[config.mk]
export PLATFORM = ihp-sg13g2
export DESIGN_NAME = piece_fall_ctrl
export DESIGN_NICKNAME = d
export VERILOG_FILES = /design/src/rtl/piece_fall_ctrl.sv
export SDC_FILE = /design/constraint.sdc
export NUM_CORES = 1
export LEC_CHECK = 0
export ABC_AREA = 0
export BUFFER_PORTS_ARGS = -buffer_cell sg13g2_buf_2
export CORE_UTILIZATION = 25
export DETAILED_ROUTE_END_ITERATION = 6
export SLEW_MARGIN = 20
export SYNTH_ARGS = -nofsm -noshare
export SYNTH_HDL_FRONTEND = slang
export SYNTH_SLANG_ARGS = --single-unit
[constraint.sdc]
create_clock -name clk -period 1.51 [get_ports clk]
set_input_delay 0.2265 -clock clk [delete_from_list [all_inputs] [get_ports clk]]
set_output_delay 0.2265 -clock clk [all_outputs]
set_load 0.05 [all_outputs]
[src/rtl/piece_fall_ctrl.sv]
// Falling-piece controller: gravity timer, button moves and spawn, with every
// candidate position confirmed through an external collision query handshake.
`timescale 1ns/1ps
module piece_fall_ctrl #(
  parameter int TICK_DIV = 25000000,
  parameter int BOARD_W  = 10,
  parameter int BOARD_H  = 20,
  parameter int SPAWN_X  = 4
) (
  input  logic       clk,
  input  logic       rst,
  input  logic       btn_left,
  input  logic       btn_right,
  input  logic       btn_down,
  output logic       coll_req,
  output logic [4:0] coll_x,
  output logic [4:0] coll_y,
  input  logic       coll_ack,
  input  logic       coll_hit,
  output logic [4:0] current_x,
  output logic [4:0] current_y,
  output logic       tick,
  output logic       lock_valid,
  output logic       game_over
);

  localparam int CNT_W = (TICK_DIV > 2) ? $clog2(TICK_DIV) : 1;
  localparam logic [CNT_W-1:0] CNT_MAX  = CNT_W'(TICK_DIV - 1);
  localparam logic [CNT_W-1:0] CNT_ZERO = CNT_W'(0);
  localparam logic [CNT_W-1:0] CNT_ONE  = CNT_W'(1);
  localparam logic [4:0] X_MAX   = 5'(BOARD_W - 1);
  localparam logic [4:0] Y_MAX   = 5'(BOARD_H - 1);
  localparam logic [4:0] SPAWN_V = 5'(SPAWN_X);

  localparam logic [2:0] ST_FALL  = 3'd0;
  localparam logic [2:0] ST_CHECK = 3'd1;
  localparam logic [2:0] ST_LOCK  = 3'd2;
  localparam logic [2:0] ST_SPAWN = 3'd3;
  localparam logic [2:0] ST_OVER  = 3'd4;

  logic [2:0]       state_r, state_s;
  logic [CNT_W-1:0] cnt_r, cnt_s;
  logic             tick_r, tick_s;
  logic             pend_r, pend_s;
  logic [4:0]       cur_x_r, cur_x_s, cur_y_r, cur_y_s;
  logic             req_r, req_s;
  logic [4:0]       qx_r, qx_s, qy_r, qy_s;
  logic             vert_r, vert_s;
  logic             lock_r, lock_s;
  logic             over_r, over_s;
  logic             grav_s, drop_s;

  // Next-state logic: timer, pending gravity, FALL arbitration and query resolution
  always_comb begin
    state_s = state_r;
    pend_s  = pend_r;
    cur_x_s = cur_x_r;
    cur_y_s = cur_y_r;
    req_s   = req_r;
    qx_s    = qx_r;
    qy_s    = qy_r;
    vert_s  = vert_r;
    lock_s  = 1'b0;
    over_s  = over_r;
    grav_s  = tick_r | pend_r;
    drop_s  = grav_s | btn_down;

    if (state_r == ST_OVER) begin
      cnt_s = cnt_r;
    end else if (cnt_r == CNT_MAX) begin
      cnt_s = CNT_ZERO;
    end else begin
      cnt_s = cnt_r + CNT_ONE;
    end

    // Ticks seen while busy collapse into a single pending step
    if ((state_r != ST_FALL) && tick_r) begin
      pend_s = 1'b1;
    end else begin
      pend_s = pend_r;
    end

    case (state_r)
      ST_FALL: begin
        if (drop_s) begin
          pend_s = 1'b0;
          if (cur_y_r == Y_MAX) begin
            state_s = ST_LOCK;
            lock_s  = 1'b1;
          end else begin
            state_s = ST_CHECK;
            req_s   = 1'b1;
            qx_s    = cur_x_r;
            qy_s    = cur_y_r + 5'd1;
            vert_s  = 1'b1;
          end
        end else if (btn_left) begin
          if (cur_x_r != 5'd0) begin
            state_s = ST_CHECK;
            req_s   = 1'b1;
            qx_s    = cur_x_r - 5'd1;
            qy_s    = cur_y_r;
            vert_s  = 1'b0;
          end else begin
            state_s = ST_FALL;
          end
        end else if (btn_right) begin
          if (cur_x_r != X_MAX) begin
            state_s = ST_CHECK;
            req_s   = 1'b1;
            qx_s    = cur_x_r + 5'd1;
            qy_s    = cur_y_r;
            vert_s  = 1'b0;
          end else begin
            state_s = ST_FALL;
          end
        end else begin
          state_s = ST_FALL;
        end
      end
      ST_CHECK: begin
        if (coll_ack) begin
          req_s = 1'b0;
          if (!coll_hit) begin
            cur_x_s = qx_r;
            cur_y_s = qy_r;
            state_s = ST_FALL;
          end else if (vert_r) begin
            state_s = ST_LOCK;
            lock_s  = 1'b1;
          end else begin
            state_s = ST_FALL;
          end
        end else begin
          state_s = ST_CHECK;
        end
      end
      ST_LOCK: begin
        state_s = ST_SPAWN;
        req_s   = 1'b1;
        qx_s    = SPAWN_V;
        qy_s    = 5'd0;
        vert_s  = 1'b0;
      end
      ST_SPAWN: begin
        if (coll_ack) begin
          req_s = 1'b0;
          if (coll_hit) begin
            state_s = ST_OVER;
            over_s  = 1'b1;
          end else begin
            cur_x_s = SPAWN_V;
            cur_y_s = 5'd0;
            state_s = ST_FALL;
          end
        end else begin
          state_s = ST_SPAWN;
        end
      end
      ST_OVER: begin
        state_s = ST_OVER;
        req_s   = 1'b0;
        over_s  = 1'b1;
      end
      default: begin
        state_s = ST_FALL;
        req_s   = 1'b0;
      end
    endcase

    // Tick is registered, so predict it from the counter and state being loaded
    tick_s = (state_s != ST_OVER) && (cnt_s == CNT_MAX);
  end

  // State and output registers
  always_ff @(posedge clk or negedge rst) begin
    if (!rst) begin
      state_r <= ST_FALL;
      cnt_r   <= CNT_ZERO;
      tick_r  <= 1'b0;
      pend_r  <= 1'b0;
      cur_x_r <= SPAWN_V;
      cur_y_r <= 5'd0;
      req_r   <= 1'b0;
      qx_r    <= 5'd0;
      qy_r    <= 5'd0;
      vert_r  <= 1'b0;
      lock_r  <= 1'b0;
      over_r  <= 1'b0;
    end else begin
      state_r <= state_s;
      cnt_r   <= cnt_s;
      tick_r  <= tick_s;
      pend_r  <= pend_s;
      cur_x_r <= cur_x_s;
      cur_y_r <= cur_y_s;
      req_r   <= req_s;
      qx_r    <= qx_s;
      qy_r    <= qy_s;
      vert_r  <= vert_s;
      lock_r  <= lock_s;
      over_r  <= over_s;
    end
  end

  assign coll_req   = req_r;
  assign coll_x     = qx_r;
  assign coll_y     = qy_r;
  assign current_x  = cur_x_r;
  assign current_y  = cur_y_r;
  assign tick       = tick_r;
  assign lock_valid = lock_r;
  assign game_over  = over_r;

endmodule

Word-level counts from Yosys, hierarchy flattened --
Cells that the tools add are included.
Storage, ports and cells: output and inout port bits 24, ROM bits 0, bits in writable memories 0, word-level logic and storage cells 114, register bits 54, memories kept 0, bits of input ports 7, bits in latches 0
Operators by class: $lt $le $gt $ge 0, multipliers 0, shift-type cells 0, reduce and logical (&&, ||, !) cells 13, bitwise logic cells 2, div/mod/pow operators 0, equal/unequal tests 19, $add $sub $neg 4, muxes and demuxes 64
Operator list (count):
- two-way mux 5 bit | 20
- equality test 25 bit (second input constant) | 2
- two-way mux 25 bit | 2
- one-hot mux 5 bit (2 select lines) | 4
- adder 25 x 1 -> 25 bit (second input constant) | 1
- two-way mux 1 bit | 24
- two-way mux 3 bit | 6
- one-hot mux 3 bit (5 select lines) | 1
- AND reduction 5 bit | 3
- inequality test 4 bit (second input constant) | 3
- adder 5 x 1 -> 5 bit (second input constant) | 2
- inequality test 2 bit (second input constant) | 5
- equality test 3 x 2 -> 1 bit (second input constant) | 2
- two-way mux 2 bit | 3
- inequality test 3 bit (second input constant) | 2
- one-hot mux 1 bit (2 select lines) | 3
- nonzero test 2 bit | 3
- equality test 5 bit (second input constant) | 1
- inequality test 5 x 4 -> 1 bit (second input constant) | 1
- nonzero test 5 bit | 1
- subtractor 5 x 1 -> 5 bit (second input constant) | 1
- equality test 3 x 1 -> 1 bit (second input constant) | 1
- equality test 3 bit (second input constant) | 1
- zero test 3 bit | 1
- other kinds (7) | 9

Longest topological paths before layout --
Gate-level depths: netlist of the first run.
depth after elaboration 8, mapped depth 8, mapped depth without buffers 6

Least setup slack after synthesis of the first run --
OpenSTA, ideal clock, no wires.
path kind reg2reg, from register tick_r, in the netlist tick, to register qx_r[1], in the netlist coll_x[1], library setup time 0.120 ns, arrival 1.193 ns, path buffers 1, cell stages (with the launch flop) 8, slack 0.197 ns, data required time 1.390 ns, clock period less this slack 1.313 ns, path through dfrbpq_1 -> or3_1 -> nand3_1 -> or4_1 -> a21oi_1 -> buf_2 -> o21ai_1 -> a21o_1
Between the ends: word-level cells in the longest chain between the ends 4, elaborated cells on any way between the ends 9, those cells by class eq/ne: 4; mux: 2; bitwise: 2; reduce/logical: 1
Ends and longest elaborated chain:
- start: declaration | line 43 | logic tick_r, tick_s;
- start signal: assignment | line 193 | tick_r <= tick_s;
- OR 1 bit * | line 65 | grav_s = tick_r | pend_r;
- OR 1 bit * | line 66 | drop_s = grav_s | btn_down;
- inequality test 4 bit (no line), or another cell as far along
- AND reduction 5 bit (no line) / one-hot mux 5 bit (2 select lines) (equally long branches)
- end signal: assignment | line 198 | qx_r <= qx_s;
- end: declaration | line 47 | logic [4:0] qx_r, qx_s, qy_r, qy_s;
Mark *: on every way between the ends. The rest lies on a longest branch, timed or not. A chain may end at the register's enable or synchronous reset.

Worst setup path in the final report of the first run --
from register cnt_r[7], to register cnt_r[22]
Between the ends: word-level cells in the longest chain between the ends 3, elaborated cells on any way between the ends 4, those cells by class add/sub: 1; eq/ne: 1; mux: 2
Ends and longest elaborated chain:
- start: declaration | line 42 | logic [CNT_W-1:0] cnt_r, cnt_s;
- start signal: assignment | line 192 | cnt_r <= cnt_s;
- adder 25 x 1 -> 25 bit / equality test 25 bit (equally long branches) | line 73, 70
- two-way mux 25 bit * | line 70 | end else if (cnt_r == CNT_MAX) begin
- two-way mux 25 bit * | line 68 | if (state_r == ST_OVER) begin
- net cnt_s[22] | line 42
Mark *: on every way through the listed nets, which the timed path passes. The rest lies on a longest branch.

==> results of run 1 <==
-- through the flow --
stage / power (mW) / std cells / instance area [sq um] / util, % / hold slack (ps)
after floorplan: 3.63 / 292 / 5100 / - / 264
after global placement: 4.03 / 337 / 5450 / 27.4 / 277
after detailed placement: 4.06 / 337 / 5450 / 27.4 / 277
after CTS: 4.84 / 348 / 5680 / 28.5 / 271
after global routing: 5.04 / 348 / 5680 / 28.5 / 270
final: 4.80 / 348 / 5680 / 28.5 / 279
-- Yosys cell counts --
library cell | number | area [sq um]
o21ai_1 | 25 | 227
nor3_2 | 2 | 32.7
xnor2_1 | 18 | 261
and4_1 | 3 | 43.5
a21oi_1 | 7 | 63.5
or3_2 | 1 | 14.5
a21oi_2 | 1 | 14.5
buf_1 | 4 | 29.0
a221oi_1 | 2 | 29.0
and3_1 | 1 | 12.7
nor4_1 | 6 | 65.3
nor2b_1 | 12 | 109
inv_1 | 13 | 70.8
dfrbpq_1 | 54 | 2650
or4_1 | 2 | 29.0
nand3b_1 | 4 | 50.8
nor2_1 | 22 | 160
a22oi_1 | 2 | 21.7
buf_8 | 2 | 47.2
and2_1 | 9 | 81.6
a21o_1 | 7 | 88.9
xor2_1 | 14 | 203
or2_1 | 3 | 27.2
nand2_1 | 19 | 138
nor3_1 | 6 | 54.4
buf_2 | 1 | 9.07
or3_1 | 1 | 12.7
nand4_1 | 11 | 120
nand3_1 | 22 | 200
nor2b_2 | 1 | 12.7
mux2_1 | 7 | 127
buf_4 | 2 | 29.0
nand2b_1 | 8 | 72.6
-- area by class of cell --
cell class,count,share of cell area [%]
sequential,54,46.6
timing repair buffer,54,8.21
clock buffer,9,3.74
multi-input combinational,216,40.0
clock inverter,2,0.192
inverter,13,1.25
-- worst max-delay path, cell delays in order (launching register included) --
cell	delay (ps)
dfrbpq_1	210
nand3_1	150
nor3_1	160
and2_1	200
buf_1	180
nand4_1	170
xor2_1	130
nor2_1	70
-- routing by layer --
metal	global-route usage, %	vias up
Metal4	0	0
Metal3	6.49	20
Metal5	0	-
Metal1	-	1169
Metal2	9.75	1046
-- kinds of logic after synthesis --
kind of cell,share of synthesized area [%]
DFF,51.8
and+or+nand+nor,24.2
xor gates and xnor gates,9.10
buffers and inverters,3.63
muxes,2.49
AOI/OAI and AO/OA,8.71
-- state kept, by name (all words and copies together) (netlist names), 3 cells and up --
| name | flops |
|---|---|
| coll_y | 5 |
| state_r | 3 |
| current_x | 5 |
| coll_x | 5 |
| cnt_r | 25 |
| current_y | 5 |
-- worst min path at each step --
| stage | startpoint | end | slack (ps) | depth (start not counted) |
|---|---|---|---|---|
| 3_3_place_gp | game_over$_DFFE_PN0P_ | game_over$_DFFE_PN0P_ | 280 | 1 |
| 5_1_grt | rst | cnt_r[13]$_DFF_PN0_ | 270 | 1 |
| 3_5_place_dp | game_over$_DFFE_PN0P_ | game_over$_DFFE_PN0P_ | 280 | 1 |
| 4_1_cts | rst | cnt_r[12]$_DFF_PN0_ | 270 | 1 |
| 2_1_floorplan | cnt_r[17]$_DFF_PN0_ | cnt_r[17]$_DFF_PN0_ | 260 | 1 |
| 6_report | rst | cnt_r[12]$_DFF_PN0_ | 280 | 1 |
-- power by group through the flow --
stage	combinational, mW	sequential, mW	clock (mW)
2_1_floorplan	0.623	3.00	0
3_3_place_gp	1.32	2.71	0
3_5_place_dp	1.34	2.72	0
4_1_cts	1.35	2.69	0.792
5_1_grt	1.46	2.74	0.837
6_report	1.34	2.69	0.769
==> impl_results.md, run 1 <==
* Root buffer cell: buf_8
* Worst slew margin at between 80% and 90%
* Pins over their fanout limit at 0
* Io pins at 31
* Die footprint at between 0.03 and 0.04 sq mm
* Metal2 Routed Length at ~4.7 mm
* Worst skew pair latency at between 150 and 200 ps
* Critical path origin: cnt_r[7]$_DFF_PN0_
* HP Class: in2async
* P&R area growth vs syn at 11.3%
* Die W at 178 um
* Synth Cell Area at slightly above 0.005 sq mm
* Clock network fraction of total power at between 15 and 20%
* Sw power at roughly 1.4 mW
* Place WS at about 150 ps
* Metal3 wire length at approximately 4.1 mm
* Final worst setup slack at 127 ps
* Share of layout cells above drive strength 1 at between 10% and 20%
* GRT overflow at 0
* CTS tree: done
* CTS buffer count at 9
* Placed wire-length estimate at 6.91 mm
* Setup TNS at 0 ps
* Post-Route Skew at roughly 2.5 ps
* Crit end category: flip-flop
* DR iter-0 viols at ~120
* Most common cell after layout, fill and taps aside: dfrbpq_1
* Antenna cells at 0
* CTS H-Tree Depth at 3
* Storage cell area at about 0.0026 sq mm
* Cell area power density at 845 mW/mm^2
* Worst R2R End: cnt_r[22]$_DFF_PN0_
* Final Hold Vio Count at 0
* # Taps at 0
* Hold-fix buffers, CTS at 0
* Int Pwr at between 3 and 4 mW
* Setup CP Type: reg2reg
* Most frequent cells in the layout: dfrbpq_1 (54), buf_2 (32), o21ai_1 (25), nand3_1 (22), nor2_1 (22)
* Vias in the first global route at approximately 2300
* Pleak at slightly above 900 nW
* Crit path DAT at about 1400 ps
* Die Y at 178 um
* Sequential share of power at 56.1%
* End point of the critical path: cnt_r[22]$_DFF_PN0_
* Largest net degree at the start of global routing at 9
* CP startpoint kind: flip-flop
* Antenna violations before repair at 0
* Reg2Reg Setup Slack at between 100 and 150 ps
* Sw Ratio at 29.7%
* Syn Nets at 299
* CTS sink cnt at 54
* Max-cap viol count at 0
* Worst-margin pin slew at around 320 ps
* Worst reg-to-reg path cell count at 7
* Placer congestion estimate at between 0.4 and 0.5
* Nets at 355
* WP data required at 1560 ps
* Fmax at 723 MHz
* Post-synth cell types at 33
* Synth Register Bits at 54
* First-pass GRT wire length at around 14 mm
* GR Util All Layers at under 10%
* Core area at 0.0199 sq mm
* Worst r2r src: cnt_r[7]$_DFF_PN0_
* Number of port buffers at 30
* Power share of the combinational group at ~28%
* Metal4 WL at about 64 um
* Syn Inst Count at a little under 300
* Initial core utilization at roughly a quarter
* RSZ-0062 raised after global routing: no
* Setup-failing EPs final at 0
* Via count at about 2200
* Multi-input logic area at 0.00227 sq mm
* Post-CTS Resized at 0
* Avg Cell Area, Syn at between 15 and 20 sq um
* Setup Buffers After CTS at 0
* Post-Route WL at a little under 9 mm
* Fill cells at roughly 1300
* Crit path max fanout at 7
* Max Root-Sink Buffers at 2
* Via-to-Cell Ratio at about 6.4
* Min cycle time layout at about 1400 ps
* WL/cell at 25.6 um
* Highest routed layer: Metal4
* Final worst path period share at 91.6%
* Max VDD drop at 13.8 mV
* Register area share after synthesis at between 50 and 60%
* DR DRC count at 0
* Final ANT Viol Nets at 0
* Yosys Warn Count at 1
* Clk pin slew, worst setup/hold paths at 30 ps
* DR pass1 iterations at 4
* Max Slew Vio Count at 0
* Status: finished, final reports clean
* Rows at 37
Power figures use the tool's default switching activity.
==> inputs of run 2 (changes only) <==
- clock period: 1.51 -> 1.35 ns (I/O delays scaled with it)
==> impl_results.md, run 2 (synthesis results as in run 1) <==
* Io pins at 31 (unchanged)
* Via-to-Cell Ratio at 6.11 (-4.9%)
* First-pass GRT wire length at 14.8 mm (+3.5%)
* Post-DP Area at 0.00562 sq mm (+3.0%)
* DR DRC count at 0 (unchanged)
* Most frequent cells in the layout: dfrbpq_1 (54), buf_1 (42), buf_2 (34), o21ai_1 (25)
* Antenna violations before repair at 0 (unchanged)
* Final worst path period share at 91.9% (+0.23 points)
* Max Slew Vio Count at 0 (unchanged)
* Max VDD drop at 12.1 mV (-12%)
* Die W at 178 um (unchanged)
* Min cycle time layout at 1240 ps (-143 ps)
* Max-cap viol count at 0 (unchanged)
* Setup-failing EPs final at 0 (unchanged)
* P&R area growth vs syn at 15.5%
* RSZ-0062 raised after global routing: no
* Vias in the first global route at 2439 (+6.6%)
* Metal2 Routed Length at 4.83 mm (+2.5%)
* Worst-margin pin slew at 291 ps (-33.1 ps)
* Antenna cells at 0 (unchanged)
* Fmax at 806 MHz (+12%)
* Max FFs per register at 25 (unchanged)
* # Taps at 0 (unchanged)
* DR iter-0 viols at 88 (-27%)
* Setup CP Type: reg2reg
* Reg2Reg Setup Slack at 110 ps (-20 ps)
* Root buffer cell: buf_8
* Metal3 wire length at 4.18 mm (+1.3%)
* Hold-fix buffers, CTS at 0 (unchanged)
* Crit path DAT at 1300 ps (-140 ps)
* CP bufs+invs at 1 (unchanged)
* Die footprint at 0.0316 sq mm (unchanged)
* CP startpoint kind: flip-flop
* Number of port buffers at 30 (unchanged)
* HP Class: in2reg
* CTS H-Tree Depth at 3 (unchanged)
* Via count at 2273 (+1.7%)
* Placer congestion estimate at 0.446 (+0.18%)
* Initial core utilization at 25.6% (unchanged)
* GR Util All Layers at 4.07% (+0.094 points)
* Crit end category: flip-flop
* Final ANT Viol Nets at 0 (unchanged)
* Pleak at 891 nW (-2.5%)
* WL/cell at 24.6 um (-4.0%)
* Final Hold Vio Count at 0 (unchanged)
* Finished Cell Area at 0.00589 sq mm (+3.8%)
* WP data required at 1410 ps (-150 ps)
* Post-Route WL at 9.15 mm (+2.7%)
* Worst slew margin at 88.4% (+1.3 points)
* Cell family with most CP delay: simple AND/OR/NAND/NOR gates
* Setup TNS at 0 ps (unchanged)
* Metal4 WL at 134 um (+110%)
* CTS sink cnt at 54 (unchanged)
* Largest register by flop count: cnt_r
* DR pass1 iterations at 4 (unchanged)
* Pins over their fanout limit at 0 (unchanged)
* Die Y at 178 um (unchanged)
* Crit path max fanout at 6 (-1)
* GRT overflow at 0 (unchanged)
* Largest net degree at the start of global routing at 9 (unchanged)
* CTS buffer count at 9 (unchanged)
* Crit-path max cell delay at 240 ps (+30 ps)
* Critical path cell sequence: nand4_1 -> nor2_1 -> and4_1 -> nor2b_2 -> buf_1 -> nor2_1
* Status: finished, final reports clean
* Cell area power density at 928 mW/mm^2 (+9.8%)
* CTS tree: done
* Most frequent CP cell: nor2_1
* Nets at 379 (+6.8%)
* Most common cell after layout, fill and taps aside: dfrbpq_1
* Max Root-Sink Buffers at 2 (unchanged)
* Post-Route Skew at 3.65 ps (+1.10 ps)
* Slowest cell on the critical path: nand4_1
* Fill cells at 1380 (+2.8%)
* Placed wire-length estimate at 7.09 mm (+2.6%)
* Worst skew pair latency at 170 ps (about the same)
* Share of layout cells above drive strength 1 at 14.5% (+1.0 points)
* Rows at 37 (unchanged)
* Core area at 0.0199 sq mm (unchanged)
* Clk pin slew, worst setup/hold paths at 30 ps (about the same)
run 2: cell count changes in the layout (fill, tap and decap cells not counted):
cell / change
nor4_1: -1
nand2_1: -1
a21oi_1: -1
nor4_2: +1
nand2_2: +1
and2_1: -1
buf_8: +1
buf_2: +2
buf_1: +21
and2_2: +1
a21oi_2: +1
run 2: worst min-delay path, cell delays in order:
cell	delay (ps)
buf_2	70
nand2b_1	70
a221oi_1	70
run 2: layer usage:
metal,track usage (%),share of wire [%]
Metal5,0,0
Metal4,0.0143,1.5
Metal3,6.75,46
Metal2,9.82,53
run 2: final cells by class:
class	count	area, sq um	area share, %
sequential	54	2650	44.9
clock buffer	9	212	3.60
multi-input combinational	216	2290	38.9
clock inverter	2	10.9	0.185
timing repair buffer	78	660	11.2
inverter	13	70.8	1.20
run 2: timing repair:
action,CTS,global route
setup buffers,0,4
setup endpoints to repair,0,14
gates resized for setup,0,4
hold endpoints to repair,0,0
run 2: per-stage QoR:
stage	hold WS (ps)	power [mW]	std cells	setup WS, ps	util (%)
2_1_floorplan	264	4.06	292	37.2	-
3_3_place_gp	277	4.59	357	25.7	28.2
3_5_place_dp	284	4.62	357	16.6	28.2
4_1_cts	268	5.50	368	64.7	29.3
5_1_grt	277	5.75	372	2.04	29.6
6_report	281	5.47	372	110	29.6
run 2: power breakdown:
group	internal (mW)	switching (mW)	total (mW)
Clock	0.495	0.377	0.873
Sequential	2.75	0.183	2.93
Combinational	0.590	1.08	1.67
Total	3.83	1.64	5.47
run 2: final timing paths:
kind,from,endpoint,depth (start not counted)
worst max-delay path,cnt_r[20]$_DFF_PN0_,cnt_r[20]$_DFF_PN0_,6
worst min-delay path,coll_ack,coll_req$_DFFE_PN0P_,3
worst max register to register,cnt_r[20]$_DFF_PN0_,cnt_r[20]$_DFF_PN0_,6
worst min register to register,game_over$_DFFE_PN0P_,game_over$_DFFE_PN0P_,1
max in group asynchronous,rst,current_x[4]$_DFFE_PN0P_,3
min in group asynchronous,rst,cnt_r[21]$_DFF_PN0_,1
==> inputs of run 3 (changes only) <==
- BUFFER_PORTS_ARGS: -buffer_cell sg13g2_buf_2 -> default
- DONT_BUFFER_PORTS: default -> 1
==> impl_results.md, run 3 (synthesis results as in run 1) <==
* Status: finished, final reports clean
* Largest net degree at the start of global routing at 55 (+46)
* Via-to-Cell Ratio at 6.51 (+6.5%)
* Critical path cell sequence: nand3_1 -> nor3_2 -> and2_1 -> buf_2 -> buf_1 -> nand4_1 -> nand3b_1 -> o21ai_1
* WL/cell at 26.3 um (+7.0%)
* # Taps at 0 (unchanged)
* Max FFs per register at 25 (unchanged)
* Core area at 0.0199 sq mm (unchanged)
* Root buffer cell: buf_8
* Cell area power density at 951 mW/mm^2 (+2.5%)
* Placer congestion estimate at 0.441 (-1.2%)
* Core Util, Final at 27.8% (-1.8 points)
* Pleak at 916 nW (+2.8%)
* Most frequent cells in the layout: dfrbpq_1 (54), buf_1 (34), o21ai_1 (25), nand3_1 (22), nor2_1 (22)
* Worst-margin pin slew at 334 ps (+42.6 ps)
* Post-Route Skew at 2.56 ps (-1.09 ps)
* Final worst setup slack at 99.1 ps (-10.9 ps)
* Crit path DAT at 1310 ps (about the same)
* Most common cell after layout, fill and taps aside: dfrbpq_1
* First-pass GRT wire length at 14.1 mm (-5.0%)
* Initial core utilization at 25.6% (unchanged)
* Slowest cell on the critical path: dfrbpq_1
* Cell family with most CP delay: simple AND/OR/NAND/NOR gates
* GRT overflow at 0 (unchanged)
* Final Hold Vio Count at 0 (unchanged)
* Die W at 178 um (unchanged)
* GR Util All Layers at 3.85% (-0.22 points)
* Die Y at 178 um (unchanged)
* CTS H-Tree Depth at 3 (unchanged)
* Worst r2r src: cnt_r[7]$_DFF_PN0_
* Setup TNS at 0 ps (unchanged)
* Crit-path max cell delay at 210 ps (-30 ps)
* Reg2Reg Setup Slack at 100 ps (about the same)
* Post-Layout Cell Count at 334 (-10%)
* Fill cells at 1365 (-1.1%)
* Setup-failing EPs final at 0 (unchanged)
* Worst skew pair latency at 170 ps (about the same)
* P&R area growth vs syn at 8.61%
* DR iter-0 viols at 77 (-13%)
* CTS buffer count at 9 (unchanged)
* Crit end category: flip-flop
* Max-cap viol count at 0 (unchanged)
* Rows at 37 (unchanged)
* Die footprint at 0.0316 sq mm (unchanged)
* Max Slew Vio Count at 0 (unchanged)
* Antenna violations before repair at 0 (unchanged)
* CTS tree: done
* Fmax at 799 MHz (-0.87%)
* Worst R2R End: cnt_r[24]$_DFF_PN0_
* WP data required at 1400 ps (about the same)
* Final worst path period share at 92.7% (+0.81 points)
* Inst Count DP at 321 (-10%)
* Post-Route WL at 8.79 mm (-3.9%)
* Io pins at 31 (unchanged)
* DR pass1 iterations at 4 (unchanged)
* RSZ-0062 raised after global routing: no
* Nets at 341 (-10%)
* Hold-fix buffers, CTS at 0 (unchanged)
* CP bufs+invs at 2 (+1)
* Setup CP Type: reg2reg
* Crit path max fanout at 8 (+2)
* CP startpoint kind: flip-flop
* Worst reg-to-reg path cell count at 8 (+2)
* Place WS at 15.4 ps (-1.13 ps)
* Vias in the first global route at 2248 (-7.8%)
* Max Root-Sink Buffers at 2 (unchanged)
* Min cycle time layout at 1250 ps (+10.9 ps)
* DR DRC count at 0 (unchanged)
* Antenna cells at 0 (unchanged)
* HP Class: in2async
* Share of layout cells above drive strength 1 at 7.19% (-7.3 points)
* Largest register by flop count: cnt_r
* CTS sink cnt at 54 (unchanged)
* Worst slew margin at 86.7% (-1.7 points)
* Max VDD drop at 6.14 mV (-49%)
* Number of port buffers at 0 (-100%)
* Final ANT Viol Nets at 0 (unchanged)
* Clk pin slew, worst setup/hold paths at 30 ps (about the same)
* Pins over their fanout limit at 0 (unchanged)
* Placed wire-length estimate at 6.69 mm (-5.6%)
* Via count at 2174 (-4.4%)
-- run 3: changes by cell type in the layout (fill, tap and decap cells not counted), moves of 2 or more --
| cell | previous run | this run |
|---|---|---|
| buf_8 | 11 | 9 |
| buf_1 | 42 | 34 |
| buf_2 | 34 | 5 |
| nor3_2 | 2 | 4 |
| nor3_1 | 6 | 4 |
-- run 3: power by group --
part | switching [mW] | internal (mW)
Sequential | 0.439 | 2.75
Combinational | 0.761 | 0.447
Clock | 0.380 | 0.495
-- run 3: repair_timing --
item	4_1_cts	5_1_grt
endpoints found under the setup margin	3	22
resized for setup	1	6
setup buffers	0	2
pin swaps	0	1
-- run 3: cell type report --
| type | instances | area [sq um] | share of cell area, % |
|---|---|---|---|
| Clock buffer | 9 | 212 | 3.83 |
| Timing Repair Buffer | 40 | 307 | 5.53 |
| Sequential cell | 54 | 2650 | 47.7 |
| Clock inverter | 2 | 10.9 | 0.196 |
| Inverter | 13 | 70.8 | 1.28 |
| Multi-Input combinational cell | 216 | 2300 | 41.4 |
-- run 3: how the worst max path moves through the flow --
stage | from | end | slack (ps) | depth (start not counted)
2_1_floorplan | tick$_DFF_PN0_ | coll_x[1]$_DFFE_PN0P_ | 40 | 7
3_3_place_gp | current_x[1]$_DFFE_PN0P_ | coll_y[2]$_DFFE_PN0P_ | 30 | 7
3_5_place_dp | current_x[1]$_DFFE_PN0P_ | coll_x[3]$_DFFE_PN0P_ | 20 | 7
4_1_cts | current_x[1]$_DFFE_PN0P_ | coll_y[3]$_DFFE_PN0P_ | 30 | 7
5_1_grt | state_r[1]$_DFF_PN0_ | coll_y[2]$_DFFE_PN0P_ | 0.4 | 5
6_report | cnt_r[7]$_DFF_PN0_ | cnt_r[24]$_DFF_PN0_ | 100 | 8
-- run 3: worst register-to-register path, delay by kind of cell, from the launching register on --
family	cells	stage delay, ps
flops	1	210
simple gates	5	650
buf+inv	2	230
compound gates	1	40
-- run 3: metal layers --
layer	up-vias	track usage (%)	wire length (um)
Metal4	0	0	97
Metal1	1140	-	-
Metal3	28	6.49	4160
Metal5	-	0	0
Metal2	1006	9.18	4530
-- run 3: through the flow --
step	area (sq um)	power (mW)	hold slack, ps
after floorplan	5100	4.06	264
after global placement	5270	4.38	280
after detailed placement	5270	4.41	280
after CTS	5490	5.29	164
after global routing	5540	5.52	153
final	5540	5.27	135
